$ cat config.mk
export PLATFORM = ihp-sg13g2
export DESIGN_NAME = counter_timer_ctrl
export DESIGN_NICKNAME = d
export VERILOG_FILES = /design/src/rtl/counter_timer_ctrl_pkg.sv /design/src/rtl/counter_timer_ctrl_prescaler.sv /design/src/rtl/counter_timer_ctrl.sv
export SDC_FILE = /design/constraint.sdc
export NUM_CORES = 1
export LEC_CHECK = 0
export ABC_AREA = 1
export BUFFER_PORTS_ARGS = -buffer_cell sg13g2_buf_1
export CORE_MARGIN = 22
export CORE_UTILIZATION = 35
export CTS_CLUSTER_SIZE = 8
export DETAILED_ROUTE_END_ITERATION = 10
export SKIP_LAST_GASP = 1
export SLEW_MARGIN = 20
export SYNTH_ARGS = -nofsm -noshare
export SYNTH_HDL_FRONTEND = slang
export SYNTH_SLANG_ARGS = --single-unit
$ cat constraint.sdc
create_clock -name clk -period 3.62 [get_ports clk]
set_input_delay 0.362 -clock clk [delete_from_list [all_inputs] [get_ports clk]]
set_output_delay 0.362 -clock clk [all_outputs]
set_load 0.03 [all_outputs]
$ cat src/rtl/counter_timer_ctrl_pkg.sv
// rtl/counter_timer_ctrl_pkg.sv - shared state encodings and mode constants for the timer controller
package counter_timer_ctrl_pkg;

    typedef enum logic [1:0] {
        ST_IDLE = 2'd0,
        ST_RUN  = 2'd1,
        ST_HOLD = 2'd2
    } state_t;

    localparam logic MODE_ONESHOT  = 1'b0;
    localparam logic MODE_PERIODIC = 1'b1;

endpackage

$ cat src/rtl/counter_timer_ctrl_prescaler.sv
// rtl/counter_timer_ctrl_prescaler.sv - clock-enable prescaler counting 0..limit while enabled
module counter_timer_ctrl_prescaler #(
    parameter int PRE_WIDTH = 4
) (
    input  logic                 clk,
    input  logic                 reset_n,
    input  logic                 en,
    input  logic                 clr,
    input  logic [PRE_WIDTH-1:0] limit,
    output logic                 tc
);

    logic [PRE_WIDTH-1:0] count;

    // Terminal count is combinational so the counter steps on the same edge the prescaler wraps
    assign tc = en && (count == limit);

    // Count while enabled, wrap at limit; clear wins so a fresh config always starts aligned
    always_ff @(posedge clk or negedge reset_n) begin
        if (!reset_n) begin
            count <= '0;
        end else if (clr) begin
            count <= '0;
        end else if (en) begin
            if (count == limit) begin
                count <= '0;
            end else begin
                count <= count + 1'b1;
            end
        end
    end

endmodule

$ cat src/rtl/counter_timer_ctrl.sv
// rtl/counter_timer_ctrl.sv - programmable timer sequencer with configure/run/hold phases
module counter_timer_ctrl
    import counter_timer_ctrl_pkg::*;
#(
    parameter int WIDTH     = 8,
    parameter int PRE_WIDTH = 4
) (
    input  logic                 clk,
    input  logic                 reset_n,
    input  logic                 cfg_valid,
    output logic                 cfg_ready,
    input  logic [WIDTH-1:0]     cfg_period,
    input  logic [PRE_WIDTH-1:0] cfg_prescale,
    input  logic                 cfg_mode,
    input  logic                 start,
    input  logic                 stop,
    output logic [WIDTH-1:0]     value,
    output logic                 busy,
    output logic                 tick,
    output logic                 done
);

    state_t               state_q;
    state_t               state_d;
    logic [WIDTH-1:0]     period_q;
    logic [PRE_WIDTH-1:0] prescale_q;
    logic                 mode_q;
    logic [WIDTH-1:0]     value_q;
    logic                 tick_q;
    logic                 done_q;

    logic                 cfg_acc;
    logic                 run_en;
    logic                 pre_tc;
    logic                 terminal;
    logic [WIDTH-1:0]     start_period;

    assign cfg_acc = cfg_valid && cfg_ready;
    // A stop edge is already a hold edge, so it must not count
    assign run_en  = (state_q == ST_RUN) && !stop;
    assign terminal = pre_tc && (value_q == period_q - WIDTH'(1));
    // A config arriving with the start is the period that start must honour
    assign start_period = cfg_acc ? cfg_period : period_q;

    counter_timer_ctrl_prescaler #(
        .PRE_WIDTH (PRE_WIDTH)
    ) u_prescaler (
        .clk     (clk),
        .reset_n (reset_n),
        .en      (run_en),
        .clr     (cfg_acc),
        .limit   (prescale_q),
        .tc      (pre_tc)
    );

    // State register
    always_ff @(posedge clk or negedge reset_n) begin
        if (!reset_n) begin
            state_q <= ST_IDLE;
        end else begin
            state_q <= state_d;
        end
    end

    // Next-state logic; stop always beats a simultaneous start
    always_comb begin
        state_d = state_q;
        case (state_q)
            ST_IDLE: begin
                if (start && !stop && (start_period != '0)) begin
                    state_d = ST_RUN;
                end
            end
            ST_RUN: begin
                if (stop) begin
                    state_d = ST_HOLD;
                end else if (terminal && (mode_q == MODE_ONESHOT)) begin
                    state_d = ST_IDLE;
                end
            end
            ST_HOLD: begin
                if (start && !stop) begin
                    state_d = ST_RUN;
                end
            end
            default: state_d = ST_IDLE;
        endcase
    end

    // State-decoded outputs
    always_comb begin
        cfg_ready = (state_q != ST_RUN);
        busy      = (state_q == ST_RUN) || (state_q == ST_HOLD);
    end

    // Configuration registers, loaded only on an accepted request
    always_ff @(posedge clk or negedge reset_n) begin
        if (!reset_n) begin
            period_q   <= '0;
            prescale_q <= '0;
            mode_q     <= MODE_ONESHOT;
        end else if (cfg_acc) begin
            period_q   <= cfg_period;
            prescale_q <= cfg_prescale;
            mode_q     <= cfg_mode;
        end
    end

    // Count value: cleared by config, stepped by the prescaler, wrapped at terminal count
    always_ff @(posedge clk or negedge reset_n) begin
        if (!reset_n) begin
            value_q <= '0;
        end else if (cfg_acc) begin
            value_q <= '0;
        end else if (pre_tc) begin
            value_q <= terminal ? '0 : value_q + WIDTH'(1);
        end
    end

    // Event pulses, high only in the cycle after the terminal edge
    always_ff @(posedge clk or negedge reset_n) begin
        if (!reset_n) begin
            tick_q <= 1'b0;
            done_q <= 1'b0;
        end else begin
            tick_q <= terminal;
            done_q <= terminal && (mode_q == MODE_ONESHOT);
        end
    end

    assign value = value_q;
    assign tick  = tick_q;
    assign done  = done_q;

endmodule

-- After elaboration in Yosys (flattened, before gate mapping)
Cells that the tools add are included.
- bits in registers: 29
- latch bits: 0
- bits in writable memories: 0
- bits in read-only memories: 0
- input bits: 18
- output and inout bits: 12
- word-level logic and storage cells: 46
- memories kept: 0
- $add $sub $neg: 3
- $mul: 0
- div/mod/pow operators: 0
- magnitude comparators: 0
- equal/unequal tests: 8
- shift-type cells: 0
- mux-type cells: 12
- bitwise gates (word level): 1
- reductions and logical operators: 14
- operators by type and width (operator ; count):
    2-to-1 mux 8 bit ; 4
    2-to-1 mux 4 bit ; 3
    adder 8 x 1 -> 8 bit, second input constant ; 1
    == test 8 bit ; 1
    2-to-1 mux 2 bit ; 4
    nonzero test 8 bit ; 1
    subtractor 8 x 1 -> 8 bit, second input constant ; 1
    logical AND 1 bit ; 7
    one-hot mux 2 bit (3 select lines) ; 1
    adder 4 x 1 -> 4 bit, second input constant ; 1
    == test 4 bit ; 1
    != test 2 bit, second input constant ; 2
    nonzero test 2 bit ; 2
    != test 3 x 2 -> 1 bit, second input constant ; 1
    AND reduction 3 bit ; 1
    == test 2 x 1 -> 1 bit, second input constant ; 1
    == test 2 bit, second input constant ; 1
    logical NOT 2 bit ; 1
    != test 2 x 1 -> 1 bit, second input constant ; 1
    logical NOT 1 bit ; 1
    logical OR 1 bit ; 1
    inverter 1 bit ; 1

-- Longest topological paths before layout
Gate-level depths: netlist (run 1).
- depth in word-level cells: 8
- depth in mapped cells: 14

-- Cells and area by module
Synthesis (run 1) repeated with hierarchy kept, for this count alone.
- cells, all modules: 200
- area total of the unflattened synthesis: 2977.4 sq um
- by module, submodules not included (module ; instances ; cells each ; area each (sq um) ; seq. area each (sq um)):
    counter_timer_ctrl ; 1 ; 165 ; 2496.6 ; 1224.7
    counter_timer_ctrl_prescaler ; 1 ; 35 ; 480.8 ; 196.0

-- Least setup slack after synthesis (run 1)
Ideal clock, no wire load.
- path kind: reg-to-reg
- start point: reg state_q[1]
- end point: reg state_q[1]
- library setup time: 119 ps
- data arrival time: 1172 ps
- slack: 2329 ps
- cell stages (with the launch flop): 13
- path through: dfrbpq_1 inv_1 nand2_1 nor2_1 inv_1 nor2_1 nand3_1 nor2_1 nand3_1 nand2_1 nand2_1 nand2_1 nand2_1
- longest elaborated chain between the ends: 7
- elaborated cells on any way between the ends: 17
- those cells by class: eq/ne: 6; mux: 2; reduce/logical: 9
- RTL lines (element ; RTL line ; RTL):
    start: declaration ; counter_timer_ctrl.sv:23 ; state_t state_q;
    start signal: assignment ; counter_timer_ctrl.sv:61 ; state_q <= state_d;
    != test 2 x 1 -> 1 bit ; counter_timer_ctrl.sv:92 ; cfg_ready = (state_q != ST_RUN);
    net cfg_ready ; counter_timer_ctrl.sv:11 ; output logic cfg_ready,
    logical AND 1 bit ; counter_timer_ctrl.sv:38 ; assign cfg_acc = cfg_valid && cfg_ready;
    2-to-1 mux 8 bit ; n/a ;
    nonzero test 8 bit ; counter_timer_ctrl.sv:70 ; if (start && !stop && (start_period != '0)) begin
    logical AND 1 bit ; counter_timer_ctrl.sv:70 ;
    != test 2 bit (no line) ; n/a ;
    AND reduction 3 bit (no line) ; n/a ;
The timed path passes the listed nets, and every way through them passes these cells.
A chain may end at the register's enable or synchronous reset.

-- Worst setup path after layout (run 1)
- start point: reg period_q[1]
- end point: reg value_q[7], in the netlist value[7]
- longest elaborated chain between the ends: 6
- RTL lines (element ; RTL line ; RTL):
    start: declaration ; counter_timer_ctrl.sv:25 ; logic [WIDTH-1:0] period_q;
    start signal: assignment ; counter_timer_ctrl.sv:103 ; period_q <= cfg_period;
    subtractor 8 x 1 -> 8 bit ; counter_timer_ctrl.sv:41 ; assign terminal = pre_tc && (value_q == period_q - WIDTH'(1));
    == test 8 bit ; counter_timer_ctrl.sv:41 ;
    logical AND 1 bit ; counter_timer_ctrl.sv:41 ;
    2-to-1 mux 8 bit ; counter_timer_ctrl.sv:116 ; value_q <= terminal ? '0 : value_q + WIDTH'(1);
    2-to-1 mux 8 bit ; counter_timer_ctrl.sv:115 ; end else if (pre_tc) begin
    2-to-1 mux 8 bit ; counter_timer_ctrl.sv:113 ; end else if (cfg_acc) begin
    end signal: assignment ; counter_timer_ctrl.sv:116 ;
    end: declaration ; counter_timer_ctrl.sv:28 ; logic [WIDTH-1:0] value_q;
Every way passes these cells. The select of a mux whose other input is x is not followed.

==> impl_metrics.json, run 1 <==
{
  "status": "completed",
  "nets": 276,
  "critical_path.max_stage_delay_ns": 0.21,
  "power_density_mw_per_mm2": 245.2,
  "peakVddDrop_uv": 3543,
  "clockRootBuffer": "buf_4",
  "final_core_util_pct": 40.52,
  "drt_iter0_markers": 65,
  "fin_skew_ns": 0.003514,
  "clk_pin_slew_ns": 0.04,
  "worst-slew-pin-transition_ns": 0.3019,
  "synth_fp_nets": 231,
  "path_common_cell": "nand2_1",
  "coreArea_mm2": 0.008361,
  "slowest_stage": "dfrbpq_1",
  "worstSkewPairLatency_ns": 0.22,
  "synth_area_mm2": 0.002997,
  "dr.pass1.iters": 4,
  "min_to": "done",
  "required_ns": 3.73,
  "multi_input_area_mm2": 0.001415,
  "synth_cells": 213,
  "seqCellArea_mm2": 0.001421,
  "fp-row-count": 24,
  "hp-class": "reg -> reg",
  "worstHoldStart": "mode_q",
  "wl_metal2_um": 2720,
  "crit_type": "reg -> reg",
  "synth_seq_area_share_pct": 47.40,
  "mostFrequentLayoutCells": "nand2_1, buf_1, dfrbpq_1",
  "antenna_found_initial": 0,
  "p_sw_share_pct": 22.14,
  "pwr-share-comb_pct": 17.7,
  "finalSetupViolCount": 0,
  "antennaDiodeCount": 0,
  "viasPerCell": 5.266,
  "finalMaxSlewViolations": 0,
  "wl_per_cell_um": 19.17,
  "place_hpwl_um": 4088,
  "setup_tns_ns": 0,
  "layout_commonest_cell": "nand2_1",
  "place.gp.congestion": 0.5051,
  "r2r_setup_slack_ns": 2.10,
  "crit_fanout": 7,
  "die_h_um": 136.5,
  "grt_overflow_total": 0,
  "leakage_nw": 317.1,
  "grt_pass1_vias": 1419,
  "track_usage_pct": 4.109,
  "cts_setup_buffers": 0,
  "intPower_mw": 0.6464,
  "p_seq_share_pct": 62.1,
  "dr_total_vias": 1364,
  "drive_above_1_share_pct": 6.178,
  "ant_nets": 0,
  "arrival_ns": 1.62,
  "ys_ff_latch": 29,
  "worstPathCellList": "nor2_2 -> nand3_1 -> nor2b_2 -> nand3_1 -> nand2_1 -> nand2_1 -> nand2_2 -> nor2_2 -> nand2_2 -> inv_2 -> nor3_2 -> nand2_1 -> nand2_1",
  "p_switching_mw": 0.1839,
  "area_growth_pct": 13.01,
  "rr_worst_depth": 13,
  "avgSynthCellArea_um2": 14.07,
  "hold_viol_final": 0,
  "rsz0062_at_grt": "no",
  "routed_wl_um": 4965,
  "dieArea_mm2": 0.01864,
  "rr_endpoint": "value[7]",
  "portBuffers": 29,
  "start_util_pct": 35.85,
  "cp-end-kind": "register",
  "synthDistinctLibCells": 25,
  "h-tree-depth": 3,
  "synth_area_leaders": "dfrbpq_1, nand2_1, nor2_1",
  "crit_path_start_kind": "register",
  "synth_top_area_share_pct": 47.40,
  "timing.final.crit_share_pct": 41.89,
  "grt_max_degree": 9,
  "grt_pass1_wl_um": 8085,
  "drc": 0,
  "tap_cells": 0,
  "drv_fanout": 0,
  "cts_sinks": 29,
  "yosys_warnings": 1,
  "cts_made_buffers": 9,
  "min_delay_path_depth": 1,
  "ios": 30,
  "clock_path_buffers": 2,
  "synth_top_area_cell": "dfrbpq_1",
  "relSlewSlack_pct": 87.96,
  "postCtsHoldBufs": 0,
  "clockPowerShare_pct": 20.2,
  "cts_tree": "done",
  "wl_metal3_um": 2180,
  "cap_violations": 0,
  "fmax_mhz": 659.4,
  "wl_metal4_um": 64,
  "dieWidth_um": 136.5,
  "r2r_start": "period_q[1]",
  "cts-resized-gates": 0,
  "nFillCells": 556,
  "min_period_ns": 1.517
}
## power groups by stage
stage / registers, mW / clock network (mW) / logic, mW
after floorplan: 0.515 / 0 / 0.114
final: 0.516 / 0.168 / 0.147
after CTS: 0.516 / 0.173 / 0.149
after global placement: 0.520 / 0 / 0.146
after global routing: 0.520 / 0.189 / 0.168
after detailed placement: 0.521 / 0 / 0.149
## area by class of cell
type / count / share of cell area, %
Timing Repair Buffer: 36 / 7.713
Sequential cell: 29 / 41.94
Clock buffer: 9 / 3.856
Inverter: 26 / 4.231
Multi-Input combinational cell: 156 / 41.78
Clock inverter: 3 / 0.4821
## worst max-delay path, delay by kind of cell (launching register included)
kind | cells | cell delay, ns
buf+inv | 1 | 0.03
flops | 1 | 0.21
simple gates | 12 | 1.15
## synthesized netlist by cell type (all sizes together)
cell type / number
mux2: 4
nand3b: 1
inv: 26
dfrbpq: 29
nand3: 18
o21ai: 6
buf: 2
nor3: 5
a21oi: 9
nor4: 1
nand2: 62
nand4: 2
xnor2: 10
nor2b: 3
and3: 1
or2: 1
xor2: 5
nand2b: 2
nor2: 25
a22oi: 1
## logic make-up (layout without fill, tap and decap cells)
group	after synthesis	count (layout)	share of synthesized area, %
XOR/XNOR	15	15	7.264
buffers and inverters	28	74	5.387
AO/OA/AOI/OAI	16	16	4.902
AND/OR/NAND/NOR	121	121	32.63
multiplexers	4	4	2.421
flip-flops	29	29	47.40
## state kept, by name, indices dropped and copies added (netlist names)
signal	cells
u_prescaler.count	4
tick	1
mode_q	1
done	1
state_q	2
value	8
prescale_q	4
period_q	8
## per-stage QoR
step,hold slack (ns),cell area (um^2),setup slack [ns],cells,power (mW)
floorplan,0.2312,2997,2.329,213,0.6296
global placement,0.2447,3241,2.146,247,0.6661
detailed placement,0.2437,3241,2.090,247,0.6693
CTS,0.2544,3387,2.085,259,0.8390
global route,0.2660,3387,1.933,259,0.8774
finish,0.2502,3387,2.103,259,0.8306
## worst max path at each step
stage	from	to	slack, ns	cells past startpoint
after floorplan	state_q[1]	state_q[1]	2.33	12
after global placement	period_q[1]	value[7]	2.15	13
after detailed placement	period_q[1]	value[2]	2.09	13
after CTS	period_q[1]	value[7]	2.08	13
after global routing	period_q[1]	value[2]	1.93	13
final	period_q[1]	value[7]	2.10	13
## per-layer routing
metal / part of all wire [%] / track usage [%] / vias to the layer above
Metal4: 1.3 / 0 / 0
Metal5: 0 / 0 / -
Metal3: 44 / 6.244 / 11
Metal2: 55 / 10.76 / 566
Metal1: - / - / 787
(Power assumes the default switching activity.)
==> inputs of run 2 (changes only) <==
clock period = 1.5 ns   (was 3.62 ns; I/O delays follow)
==> impl_metrics.json, run 2 (same netlist as run 1, synthesis figures left out) <==
{
  "crit_path_start_kind": "register",
  "relSlewSlack_pct": 88.81,
  "tap_cells": 0,
  "nets": 283,
  "cp-end-kind": "register",
  "ant_nets": 0,
  "arrival_ns": 1.45,
  "fmax_mhz": 736.5,
  "drt_iter0_markers": 52,
  "hp-class": "in -> reg",
  "crit_type": "reg -> reg",
  "antennaDiodeCount": 0,
  "grt_max_degree": 9,
  "cap_violations": 0,
  "peakVddDrop_uv": 4828,
  "crit_fanout": 7,
  "dpl-instance-area_mm2": 0.003280,
  "timing.hold.ws_ns": 0.1122,
  "ios": 30,
  "place.gp.congestion": 0.4991,
  "place_hpwl_um": 4092,
  "area_growth_pct": 16.22,
  "critical_path.max_stage_delay_ns": 0.19,
  "post_layout_nonfiller_instances": 266,
  "slowest_stage": "dfrbpq_1",
  "cts_made_buffers": 9,
  "clockRootBuffer": "buf_4",
  "finalSetupViolCount": 0,
  "antenna_found_initial": 0,
  "dieArea_mm2": 0.01864,
  "power_density_mw_per_mm2": 577.9,
  "required_ns": 1.60,
  "finalMaxSlewViolations": 0,
  "cts_sinks": 29,
  "path_common_cell": "nand2_1",
  "final_core_util_pct": 41.67,
  "grt_overflow_total": 0,
  "timing.final.crit_share_pct": 90.51,
  "grt_pass1_vias": 1429,
  "routed_wl_um": 4912,
  "portBuffers": 29,
  "final_cell_area_mm2": 0.003484,
  "r2r_setup_slack_ns": 0.14,
  "h-tree-depth": 3,
  "setup_tns_ns": 0,
  "clk_pin_slew_ns": 0.03,
  "dr.pass1.iters": 4,
  "drv_fanout": 0,
  "setup_slack_ns": 0.1423,
  "grt_pass1_wl_um": 8114,
  "hold_viol_final": 0,
  "cts_tree": "done",
  "track_usage_pct": 4.047,
  "worst-slew-pin-transition_ns": 0.2805,
  "dieWidth_um": 136.5,
  "fin_skew_ns": 0.001700,
  "dr_total_vias": 1379,
  "dp_cells": 250,
  "mostFrequentLayoutCells": "nand2_1, buf_1, dfrbpq_1",
  "leakage_nw": 314.0,
  "layout_commonest_cell": "nand2_1",
  "start_util_pct": 35.85,
  "wl_per_cell_um": 18.47,
  "fp-row-count": 24,
  "status": "completed",
  "coreArea_mm2": 0.008361,
  "drc": 0,
  "post-place-ws_ns": 0.05504,
  "total_power_mw": 2.013,
  "worstSkewPairLatency_ns": 0.21,
  "worstPathCellList": "nor2_2 -> nand3_1 -> buf_4 -> nor2b_2 -> nand3_1 -> nand2_1 -> nand2_1 -> nand2_2 -> nor2_2 -> nand2_2 -> inv_2 -> nor3_2 -> buf_8 -> nand2_1 -> nand2_1",
  "viasPerCell": 5.184,
  "clock_path_buffers": 2,
  "min_period_ns": 1.358,
  "drive_above_1_share_pct": 8.271,
  "die_h_um": 136.5
}
-- run 2: power by group --
| group | switching, mW | internal (mW) |
|---|---|---|
| Combinational | 0.211 | 0.161 |
| Sequential | 0.0588 | 1.19 |
| Clock | 0.168 | 0.224 |
| Total | 0.438 | 1.57 |
-- run 2: what timing repair did --
item / 4_1_cts / 5_1_grt
setup buffers: 0 / 4
resized for setup: 0 / 2
setup endpoints to repair: 0 / 8
hold buffers: 0 / 0
-- run 2: layout make-up --
type | count | area (um^2)
sequential | 29 | 1422
timing repair buffer | 43 | 353.8
fill | 552 | 4877
clock inverter | 3 | 16.33
multi-input combinational | 156 | 1415
inverter | 26 | 145.2
clock buffer | 9 | 130.6
-- run 2: path summary, 6_finish.rpt --
check | start | depth (start not counted) | to
worst max-delay path | period_q[0] | 15 | value[5]
worst min-delay path | cfg_period[6] | 3 | period_q[6]
worst max register to register | period_q[0] | 15 | value[5]
worst min register to register | mode_q | 1 | done
max in group asynchronous | reset_n | 3 | value[4]
min in group asynchronous | reset_n | 1 | u_prescaler.count[0]
-- run 2: per-layer routing --
layer | GRT usage (%) | wire, um | part of all wire (%)
Metal4 | 0 | 69 | 1.4
Metal5 | 0 | 0 | 0
Metal2 | 9.771 | 2673 | 54
Metal3 | 6.772 | 2169 | 44
-- run 2: critical path, delay by kind of cell (launching register included) --
family / cells / cell delay, ns
and+or+nand+nor: 12 / 0.81
buffers and inverters: 3 / 0.24
DFF: 1 / 0.19
